$ cat src/rtl/hazard_forward_ctrl_if.sv
`default_nettype none
// ============================================================================
// Module      : hazard_forward_ctrl_if
// Description : Bundle between the LC-3b pipeline datapath and the
//               hazard/forwarding controller.
//               master : pipeline side (drives decode info, mem_stall, flush)
//               slave  : controller side (drives advance/stall/bubble,
//                        forwarding selects, state and stall counter)
// Revision    : 1.0 - initial release
// ============================================================================
interface hazard_forward_ctrl_if #(
    parameter int REG_AW = 3,
    parameter int CNT_W  = 16
);
    // decode-stage instruction info
    logic              id_valid;
    logic [REG_AW-1:0] id_sr1;
    logic [REG_AW-1:0] id_sr2;
    logic              id_sr1_used;
    logic              id_sr2_used;
    logic [REG_AW-1:0] id_dr;
    logic              id_dr_we;
    logic              id_is_load;
    // pipeline events
    logic              mem_stall;
    logic              flush;
    // controller outputs
    logic              pipe_advance;
    logic              stall_if_id;
    logic              bubble_ex;
    logic [1:0]        fwd_a;
    logic [1:0]        fwd_b;
    logic [1:0]        ctl_state;
    logic [CNT_W-1:0]  stall_cnt;

    modport master (
        output id_valid, id_sr1, id_sr2, id_sr1_used, id_sr2_used,
               id_dr, id_dr_we, id_is_load, mem_stall, flush,
        input  pipe_advance, stall_if_id, bubble_ex, fwd_a, fwd_b,
               ctl_state, stall_cnt
    );

    modport slave (
        input  id_valid, id_sr1, id_sr2, id_sr1_used, id_sr2_used,
               id_dr, id_dr_we, id_is_load, mem_stall, flush,
        output pipe_advance, stall_if_id, bubble_ex, fwd_a, fwd_b,
               ctl_state, stall_cnt
    );
endinterface
`default_nettype wire

$ cat src/rtl/hazard_forward_ctrl.sv
`default_nettype none
// ============================================================================
// Module      : hazard_forward_ctrl
// Description : Hazard/forwarding controller for the 5-stage LC-3b pipeline.
//               Shadows destination info of EX/MEM/WB, generates EX operand
//               forwarding selects, inserts one bubble on load-use, freezes
//               the pipe during memory waits and counts stall cycles.
// Ports       : clk    - pipeline clock
//               reset  - synchronous, active-high
//               bus    - hazard_forward_ctrl_if.slave (decode info, events,
//                        control/forwarding outputs, state, stall counter)
// Revision    : 1.0 - initial release
// ============================================================================
module hazard_forward_ctrl #(
    parameter int REG_AW = 3,
    parameter int CNT_W  = 16
) (
    input  wire                   clk,
    input  wire                   reset,
    hazard_forward_ctrl_if.slave  bus
);

    localparam logic [1:0] S_RUN      = 2'b00;
    localparam logic [1:0] S_LU_STALL = 2'b01;
    localparam logic [1:0] S_MEM_WAIT = 2'b10;

    localparam logic [1:0] c_FWD_RF  = 2'b00;
    localparam logic [1:0] c_FWD_MEM = 2'b01;
    localparam logic [1:0] c_FWD_WB  = 2'b10;

    // ------------------------------------------------------------------
    // Shadow pipeline entries
    // ------------------------------------------------------------------
    logic              r_ex_valid, r_ex_we, r_ex_ld, r_ex_u1, r_ex_u2;
    logic [REG_AW-1:0] r_ex_dr, r_ex_sr1, r_ex_sr2;
    logic              r_mem_valid, r_mem_we, r_mem_ld;
    logic [REG_AW-1:0] r_mem_dr;
    // WB load data is already final, so WB needs no is_load tag for forwarding.
    logic              r_wb_valid, r_wb_we;
    logic [REG_AW-1:0] r_wb_dr;

    logic [1:0]        r_state;
    logic [1:0]        w_state_nxt;
    logic [CNT_W-1:0]  r_stall_cnt;

    logic              w_lu;
    logic              w_pipe_advance;
    logic              w_stall_if_id;
    logic              w_bubble_ex;
    logic [1:0]        w_fwd_a;
    logic [1:0]        w_fwd_b;

    // Load in EX whose result the decode instruction needs: data only
    // exists at WB, so one bubble is required before the consumer enters EX.
    assign w_lu = bus.id_valid & r_ex_valid & r_ex_ld & r_ex_we &
                  ((bus.id_sr1_used & (bus.id_sr1 == r_ex_dr)) |
                   (bus.id_sr2_used & (bus.id_sr2 == r_ex_dr)));

    // ------------------------------------------------------------------
    // FSM: state register
    // ------------------------------------------------------------------
    always_ff @(posedge clk) begin
        if (reset) begin
            r_state <= S_RUN;
        end else begin
            r_state <= w_state_nxt;
        end
    end

    // ------------------------------------------------------------------
    // FSM: next-state logic. LU_STALL always exits after one cycle because
    // the bubble it inserted leaves EX invalid, so lu cannot re-fire.
    // ------------------------------------------------------------------
    always_comb begin
        w_state_nxt = S_RUN;
        if (bus.mem_stall) begin
            w_state_nxt = S_MEM_WAIT;
        end else if (bus.flush) begin
            w_state_nxt = S_RUN;
        end else if (w_lu) begin
            w_state_nxt = S_LU_STALL;
        end
    end

    // ------------------------------------------------------------------
    // FSM: output logic
    // ------------------------------------------------------------------
    always_comb begin
        w_pipe_advance = 1'b0;
        w_stall_if_id  = 1'b0;
        w_bubble_ex    = 1'b0;
        if (reset) begin
            w_pipe_advance = 1'b0;
        end else if (bus.mem_stall) begin
            w_stall_if_id = 1'b1;
        end else begin
            w_pipe_advance = 1'b1;
            if (bus.flush) begin
                w_bubble_ex = 1'b1;
            end else if (w_lu) begin
                w_bubble_ex   = 1'b1;
                w_stall_if_id = 1'b1;
            end
        end
    end

    // ------------------------------------------------------------------
    // Shadow entries: frozen unless the pipe advances
    // ------------------------------------------------------------------
    always_ff @(posedge clk) begin
        if (reset) begin
            r_ex_valid  <= 1'b0;
            r_ex_we     <= 1'b0;
            r_ex_ld     <= 1'b0;
            r_ex_u1     <= 1'b0;
            r_ex_u2     <= 1'b0;
            r_ex_dr     <= '0;
            r_ex_sr1    <= '0;
            r_ex_sr2    <= '0;
            r_mem_valid <= 1'b0;
            r_mem_we    <= 1'b0;
            r_mem_ld    <= 1'b0;
            r_mem_dr    <= '0;
            r_wb_valid  <= 1'b0;
            r_wb_we     <= 1'b0;
            r_wb_dr     <= '0;
        end else if (w_pipe_advance) begin
            r_wb_valid  <= r_mem_valid;
            r_wb_we     <= r_mem_we;
            r_wb_dr     <= r_mem_dr;
            r_mem_valid <= r_ex_valid;
            r_mem_we    <= r_ex_we;
            r_mem_ld    <= r_ex_ld;
            r_mem_dr    <= r_ex_dr;
            r_ex_valid  <= bus.id_valid & ~w_bubble_ex;
            r_ex_we     <= bus.id_dr_we;
            r_ex_ld     <= bus.id_is_load;
            r_ex_u1     <= bus.id_sr1_used;
            r_ex_u2     <= bus.id_sr2_used;
            r_ex_dr     <= bus.id_dr;
            r_ex_sr1    <= bus.id_sr1;
            r_ex_sr2    <= bus.id_sr2;
        end
    end

    // ------------------------------------------------------------------
    // Saturating stall-cycle counter
    // ------------------------------------------------------------------
    always_ff @(posedge clk) begin
        if (reset) begin
            r_stall_cnt <= '0;
        end else if (w_stall_if_id && (r_stall_cnt != {CNT_W{1'b1}})) begin
            r_stall_cnt <= r_stall_cnt + 1'b1;
        end
    end

    // ------------------------------------------------------------------
    // Forwarding. A load in MEM has no data yet, so it is skipped and the
    // search falls through to WB; MEM checked first so the youngest wins.
    // ------------------------------------------------------------------
    function automatic logic [1:0] f_fwd(input logic [REG_AW-1:0] src,
                                         input logic              used);
        logic [1:0] sel;
        sel = c_FWD_RF;
        if (used) begin
            if (r_mem_valid && r_mem_we && !r_mem_ld && (r_mem_dr == src)) begin
                sel = c_FWD_MEM;
            end else if (r_wb_valid && r_wb_we && (r_wb_dr == src)) begin
                sel = c_FWD_WB;
            end
        end
        return sel;
    endfunction

    always_comb begin
        w_fwd_a = c_FWD_RF;
        w_fwd_b = c_FWD_RF;
        if (!reset && r_ex_valid) begin
            w_fwd_a = f_fwd(r_ex_sr1, r_ex_u1);
            w_fwd_b = f_fwd(r_ex_sr2, r_ex_u2);
        end
    end

    assign bus.pipe_advance = w_pipe_advance;
    assign bus.stall_if_id  = w_stall_if_id;
    assign bus.bubble_ex    = w_bubble_ex;
    assign bus.fwd_a        = w_fwd_a;
    assign bus.fwd_b        = w_fwd_b;
    assign bus.ctl_state    = r_state;
    assign bus.stall_cnt    = r_stall_cnt;

endmodule
`default_nettype wire

$ cat src/flat_wrapper.sv
// flat-port wrapper written by rule: the top's interface ports become plain ports
module hazard_forward_ctrl_flat 
#(
    parameter int REG_AW = 3,
    parameter int CNT_W  = 16
)
  (clk, reset, bus_id_valid, bus_id_sr1, bus_id_sr2, bus_id_sr1_used, bus_id_sr2_used, bus_id_dr, bus_id_dr_we, bus_id_is_load, bus_mem_stall, bus_flush, bus_pipe_advance, bus_stall_if_id, bus_bubble_ex, bus_fwd_a, bus_fwd_b, bus_ctl_state, bus_stall_cnt);
  hazard_forward_ctrl_if #(.REG_AW(REG_AW), .CNT_W(CNT_W)) bus_i ();
  input  wire clk;
  input  wire reset;
  input wire logic [$bits(bus_i.id_valid)-1:0] bus_id_valid;
  input wire logic [$bits(bus_i.id_sr1)-1:0] bus_id_sr1;
  input wire logic [$bits(bus_i.id_sr2)-1:0] bus_id_sr2;
  input wire logic [$bits(bus_i.id_sr1_used)-1:0] bus_id_sr1_used;
  input wire logic [$bits(bus_i.id_sr2_used)-1:0] bus_id_sr2_used;
  input wire logic [$bits(bus_i.id_dr)-1:0] bus_id_dr;
  input wire logic [$bits(bus_i.id_dr_we)-1:0] bus_id_dr_we;
  input wire logic [$bits(bus_i.id_is_load)-1:0] bus_id_is_load;
  input wire logic [$bits(bus_i.mem_stall)-1:0] bus_mem_stall;
  input wire logic [$bits(bus_i.flush)-1:0] bus_flush;
  output wire logic [$bits(bus_i.pipe_advance)-1:0] bus_pipe_advance;
  output wire logic [$bits(bus_i.stall_if_id)-1:0] bus_stall_if_id;
  output wire logic [$bits(bus_i.bubble_ex)-1:0] bus_bubble_ex;
  output wire logic [$bits(bus_i.fwd_a)-1:0] bus_fwd_a;
  output wire logic [$bits(bus_i.fwd_b)-1:0] bus_fwd_b;
  output wire logic [$bits(bus_i.ctl_state)-1:0] bus_ctl_state;
  output wire logic [$bits(bus_i.stall_cnt)-1:0] bus_stall_cnt;
  assign bus_i.id_valid = bus_id_valid;
  assign bus_i.id_sr1 = bus_id_sr1;
  assign bus_i.id_sr2 = bus_id_sr2;
  assign bus_i.id_sr1_used = bus_id_sr1_used;
  assign bus_i.id_sr2_used = bus_id_sr2_used;
  assign bus_i.id_dr = bus_id_dr;
  assign bus_i.id_dr_we = bus_id_dr_we;
  assign bus_i.id_is_load = bus_id_is_load;
  assign bus_i.mem_stall = bus_mem_stall;
  assign bus_i.flush = bus_flush;
  assign bus_pipe_advance = bus_i.pipe_advance;
  assign bus_stall_if_id = bus_i.stall_if_id;
  assign bus_bubble_ex = bus_i.bubble_ex;
  assign bus_fwd_a = bus_i.fwd_a;
  assign bus_fwd_b = bus_i.fwd_b;
  assign bus_ctl_state = bus_i.ctl_state;
  assign bus_stall_cnt = bus_i.stall_cnt;
  hazard_forward_ctrl #(.REG_AW(REG_AW), .CNT_W(CNT_W)) u_core (.clk(clk), .reset(reset), .bus(bus_i));
endmodule
$ cat config.mk
export PLATFORM = asap7
export DESIGN_NAME = hazard_forward_ctrl_flat
export DESIGN_NICKNAME = d
export VERILOG_FILES = /design/src/rtl/hazard_forward_ctrl_if.sv /design/src/rtl/hazard_forward_ctrl.sv /design/src/flat_wrapper.sv
export SDC_FILE = /design/constraint.sdc
export NUM_CORES = 1
export LEC_CHECK = 0
export BUFFER_PORTS_ARGS = -buffer_cell BUFx4_ASAP7_75t_R
export CAP_MARGIN = 20
export CORE_ASPECT_RATIO = 1.2
export CORE_MARGIN = 1
export CORE_UTILIZATION = 50
export CORNER = TC
export CTS_CLUSTER_DIAMETER = 50
export DETAILED_ROUTE_END_ITERATION = 16
export HOLD_SLACK_MARGIN = 3.0
export PLACE_DENSITY = 0.74
export SKIP_CTS_REPAIR_TIMING = 1
export SLEW_MARGIN = 20
export SYNTH_ARGS = -nofsm -noshare
export SYNTH_HDL_FRONTEND = slang
export SYNTH_SLANG_ARGS = --single-unit
$ cat constraint.sdc
# times in ps, capacitances in fF
create_clock -name clk -period 503 [get_ports clk]
set_clock_uncertainty 20 [all_clocks]
set_input_delay 75.45 -clock clk [delete_from_list [all_inputs] [get_ports clk]]
set_output_delay 75.45 -clock clk [all_outputs]
set_load 1 [all_outputs]
== Word level (Yosys, flattened, before mapping) ==
Index checks and enable logic that the tools add are counted.
Widths: inputs -> output; s select.
Operators by class
  reductions and logical operators: 12
  add/sub/neg operators: 1
  eq/ne operators: 7
  multiplexer cells: 20
  bitwise operators: 9
Operators with widths (number)
  $mux 2: 10
  $eq 3x3->1: 6
  $add 16x1->16 const B: 1
  $ne 16x16->1 const B: 1
  $mux 1: 10
  $logic_and 1x1->1: 9
  $and 1x1->1: 7
  $reduce_or 3->1: 1
  $logic_not 1->1: 2
  $not 1->1: 1
  $or 1x1->1: 1
Word-level totals
  register bits: 43
  output and inout bits: 25
  input bits: 18

== Longest topological paths before layout ==
Gate-level depths: netlist of the first run.
  depth in word-level cells: 10
  mapped depth: 8

== Worst setup path after synthesis of the first run ==
OpenSTA, ideal clock, no wires.
  kind: register to register
  start point: reg u_core.r_stall_cnt[0], in the netlist u_core.bus.stall_cnt[0]
  end point: reg u_core.r_stall_cnt[14], in the netlist u_core.bus.stall_cnt[14]
  cell stages (with the launch flop): 9
  arrival time: 325.1 ps
  clock period less this slack: 365.3 ps
  slack: 137.7 ps
  cells stage by stage: DFFHQNx1 > OR5x2 > OR4x1 > OR2x2 > OA211x2 > BUFx6f > BUFx12f > NAND3x2 > AND3x2
On the way
  cells in the longest elaborated chain, start to end: 2
  elaborated cells between the ends (all ways): 3
  classes of those cells: 1 x add/sub; 1 x eq/ne; 1 x reduce/logical
RTL lines
  start: declaration: RTL line hazard_forward_ctrl.sv:44  | logic [CNT_W-1:0] r_stall_cnt;
  start signal: assignment: RTL line hazard_forward_ctrl.sv:153  | r_stall_cnt <= r_stall_cnt + 1'b1;
  parallel branches: the longest is 2 deep, another holds $add 16x1->16
Parallel ways; which one is timed is not known.
A chain may end at the register's enable or synchronous reset.

== Worst setup path in the final report of the first run ==
  start point: reg u_core.r_ex_dr[2]
  end point: out bus_bubble_ex
On the way
  cells in the longest elaborated chain, start to end: 8
  elaborated cells between the ends (all ways): 10
  classes of those cells: 2 x eq/ne; 4 x mux; 4 x bitwise
RTL lines
  start: declaration: RTL line hazard_forward_ctrl.sv:35  | logic [REG_AW-1:0] r_ex_dr, r_ex_sr1, r_ex_sr2;
  start signal: assignment: RTL line hazard_forward_ctrl.sv:140  | r_ex_dr <= bus.id_dr;
  $eq 3x3->1, on equally long branches: RTL line hazard_forward_ctrl.sv:56, hazard_forward_ctrl.sv:57
  $and 1x1->1, on equally long branches: RTL line hazard_forward_ctrl.sv:56, hazard_forward_ctrl.sv:57
  $or 1x1->1 *: RTL line hazard_forward_ctrl.sv:56  | ((bus.id_sr1_used & (bus.id_sr1 == r_ex_dr)) |
  $and 1x1->1 *: RTL line hazard_forward_ctrl.sv:55  | assign w_lu = bus.id_valid & r_ex_valid & r_ex_ld & r_ex_we &
  $mux 1 *: RTL line hazard_forward_ctrl.sv:100  | end else if (w_lu) begin
  $mux 1 *: RTL line hazard_forward_ctrl.sv:98  | if (bus.flush) begin
  $mux 1 *: RTL line hazard_forward_ctrl.sv:94  | end else if (bus.mem_stall) begin
  $mux 1 *: RTL line hazard_forward_ctrl.sv:92  | if (reset) begin
  end: declaration: RTL line flat_wrapper.sv:23  | output wire logic [$bits(bus_i.bubble_ex)-1:0] bus_bubble_ex;
Every way passes the cells marked *; elsewhere a longest branch is shown, timed or not.

==> summary.md, run 1 <==
| Metric | Value |
|---|---|
| Status | `completed` |
| RSZ-0062 raised after global routing | `false` |
| NetSw | `approximately 0.051 mW` |
| Power density over cell area | `roughly 5400 nW/um2` |
| Max Fclk | `2360 MHz` |
| Routed Antenna Nets | `0` |
| Routed length per instance | `1.46 um` |
| Detailed placement HPWL | `392 um` |
| Clock tree sinks | `43` |
| Seq/Total Area, Yosys | `0.388` |
| First-pass GRT wire length | `approximately 880 um` |
| FILL cells | `360` |
| Layout area overhead | `18.1%` |
| Clk pwr share | `0.323` |
| Commonest cells after routing, fill and taps aside | `INVx1 (46), DFFHQNx1 (43), BUFx4 (42)` |
| Slew @ Worst Pin | `about 140 ps` |
| Drt first pass iters | `4` |
| Cell Area, Synth | `around 32 um2` |
| Drc violations | `0` |
| Rows | `32` |
| Worst EP arrival | `~330 ps` |
| DIE AREA | `roughly 100 um2` |
| Synth Area per Inst | `between 0.1 and 0.15 um2` |
| Sw frac | `0.249` |
| Worst-path clk slew | `between 40 and 50 ps` |
| Max incr delay on CP | `75 ps` |
| # Max-Cap Violations | `0` |
| H-tree depth | `2` |
| Antenna cells | `0` |
| Synth unique cells | `30` |
| Fin. Hold Viols | `0` |
| Nets | `just over 300` |
| Yosys warning count | `1` |
| DRT iter0 DRCs | `29` |
| Overflow after GRT | `0` |
| LEAKAGE | `34.7 nW` |
| Buf+Inv Stages, Crit Path | `2` |
| Dpl cell area | `37.2 um2` |
| CP Max Fanout | `4` |
| Clock root buffer | `BUFx2` |
| Hold WC Path Type | `in2reg` |
| IO Count | `43` |
| Final period utilization | `0.842` |
| Syn Nets | `~270` |
| Final Cell Area | `about 38 um2` |
| PortBufs | `between 40 and 50` |
| Via count | `2096` |
| CP Class | `reg2out` |
| Num CTS Buffers | `5` |
| Leading cell type in the layout, fill and taps excluded | `INVx1` |
| Int Power | `0.154 mW` |
| VDD IR-drop max | `around 1100 uV` |
| Worst slew margin | `0.571` |
| Slowest CP cell | `DFFHQNx1` |
| Core area | `63.0 um2` |
| Seq pwr share | `0.535` |
| Logic pwr share | `0.142` |
| Vias/cell | `5.92` |
| Initial core utilization | `0.512` |
| Layout Utilization | `0.605` |
| Delay-heaviest family, CP | `simple AND/OR/NAND/NOR gates` |
| Die Wd | `slightly above 9 um` |
| Final Critical Period | `~420 ps` |
| Max-slew violation count | `0` |
| Worst hold margin | `roughly 13 ps` |
| Post-Syn Instances | `about 250` |
| CP Capture Type | `output pin` |
| Count of final setup violators | `0` |
| Die height | `roughly 11 um` |
| Clock latency on the worst-skew pair | `~56 ps` |
| WL final | `518 um` |
| Vias in the first global route | `2053` |
| Clk buf depth | `2` |
| Crit-path cells | `XOR2x2 > AND4x1 > NOR2x1 > OR5x1 > INVx1 > OA21x2 > BUFx4` |
| Worst EP required | `roughly 410 ps` |
| Setup_tns | `0 ps` |
| Largest net degree at the start of global routing | `55` |
| Share of cells above drive strength 1 | `0.403` |
| CP Launch Type | `flop` |
| Synth Register Bits | `43` |
| GRT Overall Usage | `0.0676` |
| TritonCTS clock tree | `done` |
| Final Wtd Congestion | `roughly 0.51` |
[power groups by stage]
| stage | clock [mW] | sequential, mW | combinational (mW) |
|---|---|---|---|
| 6_report | 0.0665 | 0.110 | 0.0291 |
| 5_1_grt | 0.0704 | 0.110 | 0.0305 |
| 4_1_cts | 0.0672 | 0.110 | 0.0293 |
| 3_5_place_dp | 0 | 0.115 | 0.0292 |
| 3_3_place_gp | 0 | 0.114 | 0.0291 |
| 2_1_floorplan | 0 | 0.114 | 0.0244 |
[synthesized netlist by cell type (all sizes together)]
| library cell | n | share of area |
|---|---|---|
| AND2 | 5 | 0.014 |
| AND3 | 14 | 0.039 |
| AND4 | 3 | 0.0095 |
| AND5 | 1 | 0.0036 |
| AO21 | 12 | 0.033 |
| AO31 | 1 | 0.0072 |
| AO32 | 1 | 0.0036 |
| AOI21 | 1 | 0.0036 |
| BUF | 14 | 0.042 |
| DFFHQN | 43 | 0.39 |
| INV | 46 | 0.062 |
| NAND2 | 31 | 0.084 |
| NAND3 | 2 | 0.014 |
| NOR2 | 8 | 0.022 |
| OA21 | 3 | 0.0095 |
| OA211 | 29 | 0.10 |
| OR2 | 1 | 0.0027 |
| OR3 | 6 | 0.016 |
| OR4 | 7 | 0.023 |
| OR5 | 4 | 0.015 |
| XNOR2 | 9 | 0.045 |
| XOR2 | 12 | 0.060 |
[through the flow]
step | worst slack [ps] | instances | total power [mW]
floorplan | 138 | 253 | 0.138
global placement | 120 | 346 | 0.144
detailed placement | 119 | 346 | 0.144
CTS | 77.2 | 354 | 0.206
global route | 65.9 | 354 | 0.211
finish | 79.7 | 354 | 0.206
[cell type report]
| class | instances | area, um2 | area share |
|---|---|---|---|
| Tap cell | 64 | 1.87 | 0.0489 |
| Multi-Input combinational cell | 150 | 16.4 | 0.430 |
| Timing Repair Buffer | 43 | 4.37 | 0.115 |
| Inverter | 46 | 2.01 | 0.0528 |
| Sequential cell | 43 | 12.5 | 0.329 |
| Clock inverter | 2 | 0.146 | 0.00382 |
| Clock buffer | 6 | 0.802 | 0.0210 |
[cells by family (layout without fill, tap and decap cells)]
logic type | Yosys count | count (layout) | share of synthesized area
AO/OA/AOI/OAI | 47 | 47 | 0.161
XOR/XNOR | 21 | 21 | 0.104
AND/OR/NAND/NOR | 82 | 82 | 0.242
flip-flops | 43 | 43 | 0.388
buffers and inverters | 60 | 97 | 0.104
[metal layers]
layer  track usage  wire length, um  up-vias  part of all wire
M2           0.149              216     1099              0.42
M3           0.131              247       72              0.48
M4          0.0288               37       20             0.071
M1               -                -      905                 -
M5          0.0230               17        0             0.033
M6               0                0        0                 0
M7               0                0        -                 0
[worst reg2reg max path: stages, from the launching register on]
cell	delay (ps)
DFFHQNx1	77
OR5x2	69
OR4x1	47
OR2x2	26
OA211x2	66
NAND3x2	37
AND3x2	32
[flip-flops by register name (all words and copies together), names as in the netlist]
register              count
u_core.r_mem_dr           3
u_core.r_ex_sr2           3
u_core.r_wb_valid         1
u_core.r_ex_dr            3
u_core.r_ex_u1            1
u_core.r_mem_ld           1
u_core.r_mem_we           1
u_core.r_mem_valid        1
u_core.r_ex_we            1
u_core.r_ex_u2            1
u_core.r_wb_dr            3
u_core.r_ex_valid         1
u_core.r_ex_ld            1
u_core.r_ex_sr1           3
u_core.bus.stall_cnt     16
u_core.r_wb_we            1
u_core.bus.ctl_state      2
[worst paths after layout]
kind	cells after the start	from	end	slack, ps
setup reg to reg	6	u_core.bus.stall_cnt[0]	u_core.bus.stall_cnt[14]	118
hold reg to reg	1	u_core.bus.stall_cnt[15]	u_core.bus.stall_cnt[15]	36
setup / recovery	7	u_core.r_ex_dr[2]	bus_bubble_ex	80
hold / removal	2	reset	u_core.bus.stall_cnt[15]	13
(Power assumes the default switching activity.)
==> inputs of run 2 (changes only) <==
==> constraint.sdc (replaced) <==
# times in ps, capacitances in fF
create_clock -name clk -period 430 [get_ports clk]
set_clock_uncertainty 20 [all_clocks]
set_input_delay 64.5 -clock clk [delete_from_list [all_inputs] [get_ports clk]]
set_output_delay 64.5 -clock clk [all_outputs]
set_load 1 [all_outputs]
==> run 2 against run 1 <==
Via count up 1.5%; largest cell class unchanged; wire length fell by 0.58%; critical path type unchanged; core utilization rose by 0.070 points; critical path depth did not move; register-to-register slack lost 73 ps; largest power group unchanged; flip-flop and latch count stayed put; power increased by 11%; combinational power increased by 20%; sequential share of layout area about the same; count of clock-buffer cells in the layout stayed put; clock power is 3% lower; die area unchanged.
==> summary.md, run 2 (same netlist as run 1, synthesis figures left out) <==
| Metric | Value |
|---|---|
| Status | `completed` |
| Core area | `63.0 um2` |
| Buf+Inv Stages, Crit Path | `2` |
| Fin. Hold Viols | `0` |
| NetSw | `0.0597 mW` |
| Final period utilization | `0.960` |
| Dpl cell area | `between 30 and 40 um2` |
| Drc violations | `0` |
| Slew @ Worst Pin | `157 ps` |
| IO Count | `43` |
| Max Fclk | `between 2000 and 2500 MHz` |
| Count of final setup violators | `0` |
| Clock root buffer | `BUFx2` |
| WL M4 | `between 30 and 40 um` |
| CP Max Fanout | `4` |
| Power density over cell area | `roughly 6000 nW/um2` |
| Int Power | `approximately 0.17 mW` |
| Layout Utilization | `0.606` |
| Detailed placement HPWL | `386 um` |
| Final Wtd Congestion | `just over 0.5` |
| CP Class | `reg2out` |
| Leading cell type in the layout, fill and taps excluded | `INVx1` |
| WHS Endpoint | `u_core.bus.ctl_state[1]` |
| Drt first pass iters | `6` |
| Layout area overhead | `18.2%` |
| LEAKAGE | `34.6 nW` |
| Worst EP arrival | `between 300 and 400 ps` |
| CP Launch Type | `flop` |
| GRT Overall Usage | `0.0668` |
| Final Critical Period | `413 ps` |
| Tot Pwr | `around 0.23 mW` |
| Overflow after GRT | `0` |
| Hold WC Path Type | `in2reg` |
| Seq pwr share | `0.564` |
| M3 routed WL | `246 um` |
| H-tree depth | `2` |
| Max-slew violation count | `0` |
| Worst hold margin | `between 10 and 15 ps` |
| VDD IR-drop max | `1350 uV` |
| Slowest CP cell | `DFFHQNx1` |
| Routed length per instance | `between 1 and 1.5 um` |
| Placed Cells | `roughly 350` |
| # Max-Cap Violations | `0` |
| DIE AREA | `around 100 um2` |
| Sw frac | `0.262` |
| Clock latency on the worst-skew pair | `between 50 and 60 ps` |
| Pre-CTS setup slack | `46.2 ps` |
| Die height | `between 10 and 15 um` |
| WL final | `between 500 and 600 um` |
| WHS Path Cells | `2` |
| Delay-heaviest family, CP | `simple AND/OR/NAND/NOR gates` |
| Final Cell Area | `around 38 um2` |
| Worst slew margin | `0.510` |
| PortBufs | `42` |
| Num CTS Buffers | `5` |
| First-pass GRT wire length | `a little under 900 um` |
| Commonest cells after routing, fill and taps aside | `INVx1 (46), DFFHQNx1 (43), BUFx4 (42)` |
| RSZ-0062 raised after global routing | `false` |
| Worst-path clk slew | `43 ps` |
| RR Startpoint | `u_core.bus.stall_cnt[0]` |
| Clock tree sinks | `43` |
| Initial core utilization | `0.512` |
| Routed Antenna Nets | `0` |
| TritonCTS clock tree | `done` |
| DRT iter0 DRCs | `35` |
| Rows | `32` |
| Setup_tns | `0 ps` |
| Flop2flop setup slack | `about 46 ps` |
| Die Wd | `approximately 9.3 um` |
| CP Capture Type | `output pin` |
| Clk pwr share | `0.283` |
| M2 WL | `around 210 um` |
| R2R depth | `6` |
| Reg-to-reg critical path endpoint | `u_core.bus.stall_cnt[14]` |
| Worst EP required | `roughly 350 ps` |
| Max incr delay on CP | `~74 ps` |
| Crit-path cells | `XOR2x2 > AND4x1 > NOR2x1 > OR5x1 > INVx1 > OA21x2 > BUFx4` |
| Vias in the first global route | `2082` |
| Nets | `between 300 and 400` |
| Largest net degree at the start of global routing | `slightly above 50` |
| Hold path start | `bus_mem_stall` |
| Clk buf depth | `2` |
| Via count | `between 2000 and 2500` |
| Logic pwr share | `0.153` |
| Final non-filler cell total | `between 300 and 400` |
| Share of cells above drive strength 1 | `0.410` |
| Worst Slack Setup Final | `~17 ps` |
| Vias/cell | `roughly 6.0` |
| Antenna cells | `0` |
| Max reg flops | `16` |
-- run 2: cell count changes in the layout (fill, tap and decap cells not counted) --
| cell | change |
|---|---|
| BUFx10 | +1 |
| BUFx3 | +2 |
| INVx3 | -1 |
| BUFx2 | +1 |
| BUFx24 | -1 |
| INVx5 | +1 |
-- run 2: layout make-up --
cell class	instances	area, um2
fillers	335	24.8
multi-input cells	150	16.4
clock inverters	2	0.175
inverters	46	2.01
flip-flops and latches	43	12.5
repair buffers	46	4.62
clock buffers	6	0.569
well taps	64	1.87
-- run 2: worst max-delay path by stage --
stage,startpoint,endpoint,slack (ps),cells past startpoint
finish,u_core.r_ex_dr[2],bus_bubble_ex,17,7
global route,u_core.r_ex_dr[2],bus_bubble_ex,5,7
CTS,u_core.r_ex_dr[2],bus_bubble_ex,15,7
detailed placement,u_core.bus.stall_cnt[0],u_core.bus.stall_cnt[14],46,6
global placement,u_core.bus.stall_cnt[0],u_core.bus.stall_cnt[14],51,6
floorplan,u_core.bus.stall_cnt[0],u_core.bus.stall_cnt[14],65,8
-- run 2: routing by layer --
metal,vias up,track usage,share of wire
M5,0,0.0238,0.031
M3,75,0.132,0.48
M6,0,0,0
M4,20,0.0263,0.074
M2,1122,0.144,0.42
M1,911,-,-
M7,-,0,0
-- run 2: power groups by stage --
stage               combinational (mW)  clock [mW]  sequential (mW)
floorplan                       0.0285           0            0.133
global placement                0.0346           0            0.134
detailed placement              0.0348           0            0.134
CTS                             0.0348      0.0652            0.129
global route                    0.0366      0.0687            0.129
finish                          0.0348      0.0646            0.129
